$ cat config.mk
export PLATFORM = asap7
export DESIGN_NAME = serial_receiver_flat
export DESIGN_NICKNAME = d
export VERILOG_FILES = /design/src/rtl/serial_receiver_if.sv /design/src/rtl/serial_receiver.sv /design/src/flat_wrapper.sv
export SDC_FILE = /design/constraint.sdc
export NUM_CORES = 1
export LEC_CHECK = 0
export BUFFER_PORTS_ARGS = -buffer_cell BUFx2_ASAP7_75t_R
export CAP_MARGIN = 0
export CORE_UTILIZATION = 60
export CORNER = BC
export DETAILED_ROUTE_END_ITERATION = 8
export PLACE_DENSITY = 0.83
export SYNTH_ARGS = -nofsm -noshare
export SYNTH_HDL_FRONTEND = slang
export SYNTH_SLANG_ARGS = --single-unit
$ cat constraint.sdc
# times in ps, capacitances in fF
create_clock -name clk -period 480 [get_ports clk]
set_input_delay 96 -clock clk [delete_from_list [all_inputs] [get_ports clk]]
set_output_delay 96 -clock clk [all_outputs]
set_load 2 [all_outputs]
$ cat src/rtl/serial_receiver_if.sv
// Chunk-in / word-out handshake bundle for serial_receiver.
// slave: the receiver side; master: the chunk source and word consumer.
interface serial_receiver_if #(
   parameter int unsigned LENGTH = 4
);
   logic [LENGTH-1:0] din;
   logic              din_valid;
   logic              rx_start;
   logic              rx_ack;
   logic [31:0]       dout;
   logic              rx_done;
   logic              rx_busy;
   logic              rx_err;

   modport slave (
      input  din, din_valid, rx_start, rx_ack,
      output dout, rx_done, rx_busy, rx_err
   );

   modport master (
      output din, din_valid, rx_start, rx_ack,
      input  dout, rx_done, rx_busy, rx_err
   );
endinterface

$ cat src/rtl/serial_receiver.sv
// serial_receiver: reassembles one 32-bit word from LENGTH-bit chunks
// (MSB chunk first) and holds it for the consumer until acknowledged.
// Optional macro RX_TIMEOUT_EN: abandon a word after TIMEOUT idle cycles in RECV.
module serial_receiver #(
   parameter int unsigned LENGTH  = 4,
   parameter int unsigned TIMEOUT = 64
) (
   input logic               clk,
   input logic               reset,
   serial_receiver_if.slave  bus
);
   localparam int unsigned CHUNKS = (LENGTH == 0) ? 1 : 32 / LENGTH;
   localparam logic [5:0]  LAST   = 6'(CHUNKS - 1);

   // Elaboration-time parameter legality
   if (LENGTH != 1 && LENGTH != 2 && LENGTH != 4 &&
       LENGTH != 8 && LENGTH != 16 && LENGTH != 32) begin : g_bad_length
      $error("serial_receiver: LENGTH must divide 32");
   end
   if (TIMEOUT == 0) begin : g_bad_timeout
      $error("serial_receiver: TIMEOUT must be non-zero");
   end

   typedef enum logic [1:0] {IDLE, RECV, HOLD} state_t;

   state_t      state;
   logic [31:0] sreg;
   logic [5:0]  count;
   logic [31:0] shifted_c;

`ifdef RX_TIMEOUT_EN
   localparam int unsigned IW = $clog2(TIMEOUT + 1);
   logic [IW-1:0] idle_cnt;
`endif

   // Shift register with the incoming chunk appended at the LSB end
   always_comb begin
      shifted_c = (sreg << LENGTH) | 32'(bus.din);
   end

   // Receive FSM with registered outputs
   always_ff @(posedge clk or posedge reset) begin
      if (reset) begin
         state       <= IDLE;
         sreg        <= '0;
         count       <= '0;
         bus.dout    <= '0;
         bus.rx_done <= 1'b0;
         bus.rx_busy <= 1'b0;
         bus.rx_err  <= 1'b0;
`ifdef RX_TIMEOUT_EN
         idle_cnt    <= '0;
`endif
      end else begin
         case (state)
            IDLE: begin
               if (bus.rx_start) begin
                  state       <= RECV;
                  sreg        <= '0;
                  count       <= '0;
                  bus.rx_busy <= 1'b1;
                  bus.rx_err  <= 1'b0;
`ifdef RX_TIMEOUT_EN
                  idle_cnt    <= '0;
`endif
               end
            end
            RECV: begin
               if (bus.rx_start) begin
                  // restart wins over a simultaneous chunk
                  sreg       <= '0;
                  count      <= '0;
                  bus.rx_err <= 1'b0;
`ifdef RX_TIMEOUT_EN
                  idle_cnt   <= '0;
`endif
               end else if (bus.din_valid) begin
                  sreg  <= shifted_c;
                  count <= count + 6'd1;
`ifdef RX_TIMEOUT_EN
                  idle_cnt <= '0;
`endif
                  if (count == LAST) begin
                     state       <= HOLD;
                     bus.dout    <= shifted_c;
                     bus.rx_done <= 1'b1;
                     bus.rx_busy <= 1'b0;
                  end
               end
`ifdef RX_TIMEOUT_EN
               else if (idle_cnt == IW'(TIMEOUT - 1)) begin
                  // source went silent: drop the partial word
                  state       <= IDLE;
                  sreg        <= '0;
                  count       <= '0;
                  idle_cnt    <= '0;
                  bus.rx_busy <= 1'b0;
                  bus.rx_err  <= 1'b1;
               end else begin
                  idle_cnt <= idle_cnt + IW'(1);
               end
`endif
            end
            HOLD: begin
               if (bus.din_valid) begin
                  bus.rx_err <= 1'b1;
               end
               if (bus.rx_ack) begin
                  bus.rx_done <= 1'b0;
                  if (bus.rx_start) begin
                     state       <= RECV;
                     sreg        <= '0;
                     count       <= '0;
                     bus.rx_busy <= 1'b1;
                     bus.rx_err  <= 1'b0;
`ifdef RX_TIMEOUT_EN
                     idle_cnt    <= '0;
`endif
                  end else begin
                     state <= IDLE;
                  end
               end
            end
            default: state <= IDLE;
         endcase
      end
   end
endmodule

$ cat src/flat_wrapper.sv
// flat-port wrapper written by rule: the top's interface ports become plain ports
module serial_receiver_flat 
#(
   parameter int unsigned LENGTH  = 4,
   parameter int unsigned TIMEOUT = 64
)
  (clk, reset, bus_din, bus_din_valid, bus_rx_start, bus_rx_ack, bus_dout, bus_rx_done, bus_rx_busy, bus_rx_err);
  serial_receiver_if #(.LENGTH(LENGTH)) bus_i ();
  input logic clk;
  input logic reset;
  input wire logic [$bits(bus_i.din)-1:0] bus_din;
  input wire logic [$bits(bus_i.din_valid)-1:0] bus_din_valid;
  input wire logic [$bits(bus_i.rx_start)-1:0] bus_rx_start;
  input wire logic [$bits(bus_i.rx_ack)-1:0] bus_rx_ack;
  output wire logic [$bits(bus_i.dout)-1:0] bus_dout;
  output wire logic [$bits(bus_i.rx_done)-1:0] bus_rx_done;
  output wire logic [$bits(bus_i.rx_busy)-1:0] bus_rx_busy;
  output wire logic [$bits(bus_i.rx_err)-1:0] bus_rx_err;
  assign bus_i.din = bus_din;
  assign bus_i.din_valid = bus_din_valid;
  assign bus_i.rx_start = bus_rx_start;
  assign bus_i.rx_ack = bus_rx_ack;
  assign bus_dout = bus_i.dout;
  assign bus_rx_done = bus_i.rx_done;
  assign bus_rx_busy = bus_i.rx_busy;
  assign bus_rx_err = bus_i.rx_err;
  serial_receiver #(.LENGTH(LENGTH), .TIMEOUT(TIMEOUT)) u_core (.clk(clk), .reset(reset), .bus(bus_i));
endmodule
==> impl_metrics.toml, run 1 <==
[power]
pwr_density_cell_nw_per_um2 = 6524
p_leak_nw = 26.75
vdd_drop_max_v = 0.001791

[grt]
overflow = 0
grt_pass1_wl_um = 1275
track_usage_pct = 8.105
grt_max_degree = 72
grt_pass1_vias = 2667

[route]
via_count = 2980
drt-total-wl_um = 760
drtIter0Drc = 57
post_drt_wl_per_cell_um = 1.674
final_antenna_net_count = 0
via_per_inst = 6.564
route.detailed.drc = 0
drt_pre_antenna_iters = 4

[sta]
finalSetupViolCount = 0
final_max_slew_viol_count = 0
max_slew_margin_pct = 23.23
min_period_ps = 288.8
rsz0062_at_grt = "false"
tns_ps = 0
period_share_pct = 60.17
clock.fmax_mhz = 3463
hold_viol = 0
worst_pin_slew_ps = 245.7
skew_ps = 4.715

[placed_design]
dp_hpwl_um = 523.1
place.gp.congestion = 0.5295
port_buffers = 43
dpl-instance-area_um2 = 53.28

[setup_path]
cp_max_fo = 36
crit_type = "reg2reg"
slowest_delay_ps = 77
endpoint_kind = "register"
r2r-start = "u_core.count[1]"
crit_arrival_ps = 324
critPathRequiredTime_ps = 515
setup.worst_path.start = "u_core.count[1]"
slowest_stage = "NAND2x2"
path_cells = "NOR3x2 > AND5x2 > NAND2x2 > OA21x2"
start_kind = "register"

[yosys]
ys_types = 26
yosysWarnings = 1
synth_compound_area_share_pct = 21.90
yosys.area_share.simple_pct = 11.92
syn_avg_cell_area_um2 = 0.1664
synth_seq_cells = 71
synthXorXnorAreaFrac_pct = 0
synthCells = 283
syn_area_um2 = 47.08
synth_comb_area_leader = "compound AO/OA/AOI/OAI gates"
ys_seq_area_share_pct = 57.17
synthAdderAreaFrac_pct = 0

[clock_network]
cts_hold_buffers = 0
insertion_delay_ps = 46
cts_inserted_buffers = 9
clock_path_buffers = 2
cts.repair.resized = 0
h-tree-depth = 3
cts_tree = "done"
clock_sinks = 71
cts.clk_slew.worst_paths_ps = 26
clockRootBuffer = "BUFx2"
post_cts.repair.setup_buffers = 0

[cells_and_area]
nFillCells = 408
area.growth.synth_to_final_pct = 16.26
diodes = 0
mostFrequentLayoutCells = "DFFASRHQNx1, TIEHIx1, BUFx2"
nets = 396
layout-drive-gt1-share_pct = 19.74
design_area_um2 = 54.73

[die]
initial_core_util_pct = 61.91
pin_count = 44
fp.dieW_um = 10.86
die_h_um = 10.86
core-area_um2 = 76.05
die_area_um2 = 117.9
fp-row-count = 32

[job]
drv_cap = 0

[min_path]
hold_path.class = "reg2reg"
worstHoldStart = "u_core.sreg[25]"

[outcome]
outcome = "completed"
per-layer routing:
layer,track usage [%],vias up,wire (um)
M6,0,0,0
M1,-,1092,-
M5,3.021,0,24
M7,0,-,0
M4,2.641,29,73
M3,15.53,171,386
M2,18.86,1688,276
where the power goes:
part           leakage (nW)  internal [mW]  switching [mW]
clock network          1.11         0.0647          0.0756
logic                  17.6         0.0120          0.0322
registers              8.03          0.163         0.00914
total                  26.8          0.240           0.117
registers in the layout, indices dropped and copies added, names as in the netlist:
signal	count
u_core.bus.dout	32
u_core.sreg	28
u_core.count	6
u_core.state	2
u_core.bus.rx_busy	1
u_core.bus.rx_done	1
u_core.bus.rx_err	1
synth_stat cells:
master / number / area (um^2)
NAND2x2: 1 / 0.1458
OA211x2: 2 / 0.2333
DFFASRHQNx1: 71 / 26.91
AND5x2: 1 / 0.2916
BUFx2: 7 / 0.5103
INVx1: 49 / 2.143
AND2x2: 2 / 0.1750
OR3x1: 1 / 0.08748
OR2x2: 1 / 0.08748
OAI22x1: 28 / 4.082
AO21x1: 8 / 0.6998
OR4x1: 2 / 0.2041
BUFx3: 11 / 0.9623
AND3x1: 31 / 2.712
AOI21x1: 30 / 3.499
OAI21x1: 6 / 0.6998
NOR3x2: 1 / 0.2916
AND5x1: 3 / 0.3499
AND4x1: 1 / 0.1021
NAND2x1: 5 / 0.4374
OA21x2: 9 / 0.9185
NOR2x1: 3 / 0.2624
AOI211x1: 1 / 0.1750
OR5x1: 4 / 0.4666
TIEHIx1: 1 / 0.04374
BUFx6f: 4 / 0.5832
stage by stage:
step	worst slack (ps)	hold slack, ps	util (%)	total power [mW]	instances
CTS	197.9	38.10	71.97	0.3577	454
detailed placement	164.4	38.20	70.05	0.2219	440
finish	191.2	38.09	71.97	0.3571	454
floorplan	249.4	36.54	-	0.2180	353
global route	183.9	38.73	71.97	0.3672	454
global placement	167.7	37.98	70.05	0.2210	440
cells by family (layout without fill, tap and decap cells):
family                 Yosys count  after routing
AO/OA/AOI/OAI                   84             84
flip-flops                      71             71
buffers and inverters           71            108
AND/OR/NAND/NOR                 56             56
other                            1             71
path summary, 6_finish.rpt:
check,endpoint,cells past startpoint,slack (ps)
min reg2reg,u_core.sreg[25],1,38
max reg2reg,u_core.bus.rx_busy,4,191
min,u_core.sreg[25],1,38
min in group asynchronous,u_core.bus.dout[30],2,90
max,u_core.bus.rx_busy,4,191
max in group asynchronous,u_core.sreg[23],2,328
worst max-delay path, delay by kind of cell, from the launching register on:
family / cells / cell delay [ps]
AOI/OAI and AO/OA: 1 / 29
DFF: 1 / 69
and+or+nand+nor: 3 / 159
final cells by class:
type,instances,area (um^2),area share [%]
tie cells,71,3.106,5.674
repair buffers,45,3.310,6.047
clock inverters,2,0.1604,0.2930
multi-input cells,140,15.92,29.09
flip-flops and latches,71,26.91,49.17
well taps,64,1.866,3.410
inverters,49,2.158,3.942
clock buffers,12,1.298,2.371
(Power assumes the default switching activity.)
==> run 2, diff against run 1 <==
- CORE_UTILIZATION: 60 -> 53
- PLACE_DENSITY: 0.83 -> 0.78
- clock period: 480 -> 260 ps (I/O delays scaled with it)
==> impl_metrics.toml, run 2 (same netlist as run 1, synthesis figures left out) <==
[outcome]
outcome = "completed"

[route]
drtIter0Drc = 101
drt-total-wl_um = 787
via_count = 2997
top_layer = "M5"
wl_m4_um = 84
route.detailed.drc = 0
final_antenna_net_count = 0
wl_m2_um = 291
drt_pre_antenna_iters = 4
post_drt_wl_per_cell_um = 1.685
via_per_inst = 6.418
m3_length_um = 385

[clock_network]
insertion_delay_ps = 46
clock_sinks = 71
cts_inserted_buffers = 9
cts_tree = "done"
cts_hold_buffers = 0
post_cts.repair.setup_buffers = 0
clockRootBuffer = "BUFx2"
clock_path_buffers = 2
cts.clk_slew.worst_paths_ps = 27
cts.repair.resized = 0
h-tree-depth = 3

[setup_path]
critPathRequiredTime_ps = 293
setup.worst_path.start = "u_core.state[0]"
cp_max_fo = 28
r2r-start = "u_core.state[0]"
start_kind = "register"
crit_arrival_ps = 250
crit_type = "reg2reg"
endpoint_kind = "register"

[sta]
final_max_slew_viol_count = 0
skew_ps = 4.023
clock.fmax_mhz = 4605
tns_ps = 0
period_share_pct = 83.53
finalSetupViolCount = 0
hold_viol = 0
hold_slack_ps = 15.42
worst_pin_slew_ps = 101.6
max_slew_margin_pct = 68.26
fin_ws_ps = 42.83
min_period_ps = 217.2
rsz0062_at_grt = "false"

[die]
initial_core_util_pct = 54.58
core-area_um2 = 86.26
fp-row-count = 34
die_h_um = 11.42
fp.dieW_um = 11.42
pin_count = 44
die_area_um2 = 130.5

[power]
switching_power_mw = 0.2264
vdd_drop_max_v = 0.003365
internal_power_mw = 0.4745
swShare_pct = 32.30
p_seq_share_pct = 45.3
pwr-share-clk_pct = 42.5
pwr_density_cell_nw_per_um2 = 12530
power.total_mw = 0.7009
p_leak_nw = 28.09
p_comb_share_pct = 12.2

[grt]
grt_pass1_vias = 2760
overflow = 0
grt_pass1_wl_um = 1326
track_usage_pct = 7.685
grt_max_degree = 35

[cells_and_area]
mostFrequentLayoutCells = "DFFASRHQNx1, TIEHIx1, BUFx2"
nFillCells = 432
layout-drive-gt1-share_pct = 21.55
diodes = 0
top_register = "u_core.bus.dout"
top_regs = "u_core.bus.dout (32), u_core.sreg (28), u_core.count (6)"
area.growth.synth_to_final_pct = 18.86
nets = 403
largest_register_ffs = 32

[placed_design]
dp_hpwl_um = 564
port_buffers = 43
pre_cts_ws_ps = 51.01
place.gp.congestion = 0.5185

[min_path]
hold_path.class = "in2reg"
worstHoldStart = "bus_din[2]"

[job]
drv_cap = 0
==> run 2: cell count changes in the layout (fill, tap and decap cells not counted), sizes merged <==
cell / delta
INV: +1
BUF: +8
==> run 2: path summary, 6_finish.rpt <==
path / to / slack (ps) / cells past startpoint
max in group asynchronous: u_core.bus.dout[15] / 170 / 3
worst min-delay path: u_core.sreg[2] / 15 / 3
min in group asynchronous: u_core.bus.dout[30] / 23 / 2
worst min register to register: u_core.sreg[26] / 38 / 1
worst max-delay path: u_core.bus.dout[0] / 43 / 5
worst max register to register: u_core.bus.dout[0] / 43 / 5
==> run 2: final cells by class <==
cell class	count	area (um^2)	share of cell area (%)
Multi-Input combinational cell	140	15.92	28.45
Timing Repair Buffer	52	4.097	7.322
Clock buffer	13	1.531	2.736
Clock inverter	3	0.2479	0.4429
Tap cell	68	1.983	3.544
Sequential cell	71	26.91	48.10
Inverter	49	2.158	3.856
Tie cell	71	3.106	5.550
==> run 2: worst max-delay path, cell delays in order, from the launching register on <==
cell         delay (ps)
DFFASRHQNx1          65
INVx1                34
AND2x2               31
BUFx3                31
AO21x1               18
OA21x2               16
==> run 2: stage by stage <==
| step | util (%) | cell area [um^2] | cells |
|---|---|---|---|
| 2_1_floorplan | - | 50.14 | 353 |
| 3_3_place_gp | 62.81 | 54.18 | 451 |
| 3_5_place_dp | 62.81 | 54.18 | 451 |
| 4_1_cts | 64.87 | 55.96 | 467 |
| 5_1_grt | 64.87 | 55.96 | 467 |
| 6_report | 64.87 | 55.96 | 467 |
==> run 2: power groups by stage <==
| stage | sequential (mW) | combinational, mW | clock (mW) |
|---|---|---|---|
| 6_report | 0.317 | 0.0855 | 0.298 |
| 5_1_grt | 0.318 | 0.0904 | 0.314 |
| 4_1_cts | 0.317 | 0.0856 | 0.301 |
| 3_5_place_dp | 0.327 | 0.0854 | 0 |
| 3_3_place_gp | 0.327 | 0.0845 | 0 |
| 2_1_floorplan | 0.320 | 0.0823 | 0 |
==> run 2: metal layers <==
metal  vias to the layer above  track usage (%)
M5                           0            2.767
M1                        1108                -
M2                        1686            18.33
M6                           0                0
M7                           -                0
M3                         175            14.55
M4                          28            2.435
==> run 3, diff against run 2 <==
- CORE_UTILIZATION: 53 -> 58
- PLACE_DENSITY: 0.78 -> 0.81
- clock period: 260 -> 209 ps (I/O delays scaled with it)
==> impl_metrics.toml, run 3 (same netlist as run 1, synthesis figures left out) <==
[min_path]
holdPathStages = 3
min_to = "u_core.sreg[2]"
hold_path.class = "in2reg"
worstHoldStart = "bus_din[2]"

[sta]
tns_ps = 0
period_share_pct = 92.48
min_period_ps = 193.3
hold_viol = 0
rsz0062_at_grt = "false"
hold_slack_ps = 5.549
finalSetupViolCount = 0
skew_ps = 3.609
final_max_slew_viol_count = 0
max_slew_margin_pct = 80.86
worst_pin_slew_ps = 61.24
clock.fmax_mhz = 5174

[route]
route.detailed.drc = 0
via_count = 3050
drt_pre_antenna_iters = 3
post_drt_wl_per_cell_um = 1.627
drtIter0Drc = 67
drt-total-wl_um = 776
final_antenna_net_count = 0
via_per_inst = 6.394

[grt]
grt_pass1_vias = 2807
overflow = 0
track_usage_pct = 8.325
grt_max_degree = 41
grt_pass1_wl_um = 1332

[clock_network]
cts.clk_slew.worst_paths_ps = 26
clockRootBuffer = "BUFx2"
cts_hold_buffers = 0
clock_sinks = 71
insertion_delay_ps = 46
post_cts.repair.setup_buffers = 0
cts_tree = "done"
cts_inserted_buffers = 9
cts.repair.resized = 0
clock_path_buffers = 2
h-tree-depth = 3

[cells_and_area]
diodes = 0
top_regs = "u_core.bus.dout (32), u_core.sreg (28), u_core.count (6)"
nets = 415
layout-drive-gt1-share_pct = 23.84
mostFrequentLayoutCells = "DFFASRHQNx1, TIEHIx1, BUFx2"
area.growth.synth_to_final_pct = 19.91
nFillCells = 424
top_register = "u_core.bus.dout"
largest_register_ffs = 32

[setup_path]
r2r-start = "u_core.count[2]"
endpoint_kind = "register"
setup.worst_path.start = "u_core.count[2]"
crit_type = "reg2reg"
critPathRequiredTime_ps = 242
cp_max_fo = 19
crit_arrival_ps = 226
slowest_delay_ps = 53
r2r-end = "u_core.bus.dout[0]"
ff2ff_path_depth = 5
r2r_setup_slack_ps = 16
path_cells = "NOR3x2 > AND5x2 > NAND2x2 > BUFx3 > OA21x2"
slowest_stage = "DFFASRHQNx1"
start_kind = "register"

[power]
vdd_drop_max_v = 0.003960
p_comb_share_pct = 15.4
pwr_density_cell_nw_per_um2 = 14060
p_leak_nw = 28.92
power.total_mw = 0.7937
internal_power_mw = 0.5120
swShare_pct = 35.48
p_seq_share_pct = 49.0
switching_power_mw = 0.2816
pwr-share-clk_pct = 35.7

[die]
fp.dieW_um = 11.01
core-area_um2 = 79.87
die_h_um = 11.01
die_area_um2 = 121.2
initial_core_util_pct = 58.95
fp-row-count = 33
pin_count = 44

[job]
drv_cap = 0

[outcome]
outcome = "completed"

[placed_design]
dp_hpwl_um = 569
port_buffers = 43
place.gp.congestion = 0.5313
## run 3: critical path, delay by kind of cell, from the launching register on
kind                   cells  cell delay [ps]
AO/OA/AOI/OAI              1               23
buffers and inverters      1               32
flip-flops                 1               53
AND/OR/NAND/NOR            3               68
## run 3: how the worst max path moves through the flow
stage,depth (start not counted),to
floorplan,6,u_core.bus.dout[0]
global placement,6,u_core.bus.dout[0]
detailed placement,5,u_core.bus.dout[0]
CTS,5,u_core.bus.dout[2]
global route,5,u_core.bus.dout[0]
finish,5,u_core.bus.dout[0]
## run 3: power by group through the flow
| stage | registers, mW | logic (mW) | clock network (mW) |
|---|---|---|---|
| floorplan | 0.398 | 0.102 | 0 |
| global placement | 0.400 | 0.120 | 0 |
| detailed placement | 0.401 | 0.121 | 0 |
| CTS | 0.389 | 0.121 | 0.285 |
| global route | 0.390 | 0.129 | 0.301 |
| finish | 0.389 | 0.122 | 0.283 |
## run 3: layout make-up
cell class / count / area [um^2] / share of cell area [%]
flip-flops and latches: 71 / 26.91 / 47.68
well taps: 66 / 1.925 / 3.409
clock inverters: 5 / 0.3937 / 0.6973
repair buffers: 64 / 5.132 / 9.091
clock buffers: 11 / 0.9040 / 1.601
inverters: 49 / 2.158 / 3.822
multi-input cells: 140 / 15.92 / 28.20
tie cells: 71 / 3.106 / 5.501
## run 3: metrics by stage
| step | std cells | worst slack [ps] | util (%) | area [um^2] |
|---|---|---|---|---|
| 4_1_cts | 476 | 14.76 | 70.59 | 56.38 |
| 2_1_floorplan | 353 | 32.52 | - | 50.14 |
| 6_report | 477 | 15.71 | 70.68 | 56.45 |
| 3_5_place_dp | 460 | 18.83 | 68.97 | 55.08 |
| 3_3_place_gp | 460 | 23.99 | 68.97 | 55.08 |
| 5_1_grt | 477 | 6.795 | 70.68 | 56.45 |
## run 3: routing by layer
layer  wire, um  vias to the layer above  GRT usage [%]  share of wire (%)
M1            -                     1132              -                  -
M2          264                     1696          18.55                 34
M3          402                      192          17.01                 52
M4           85                       30          2.479                 11
M5           24                        0          2.816                3.1
M6            0                        0              0                  0
M7            0                        -              0                  0
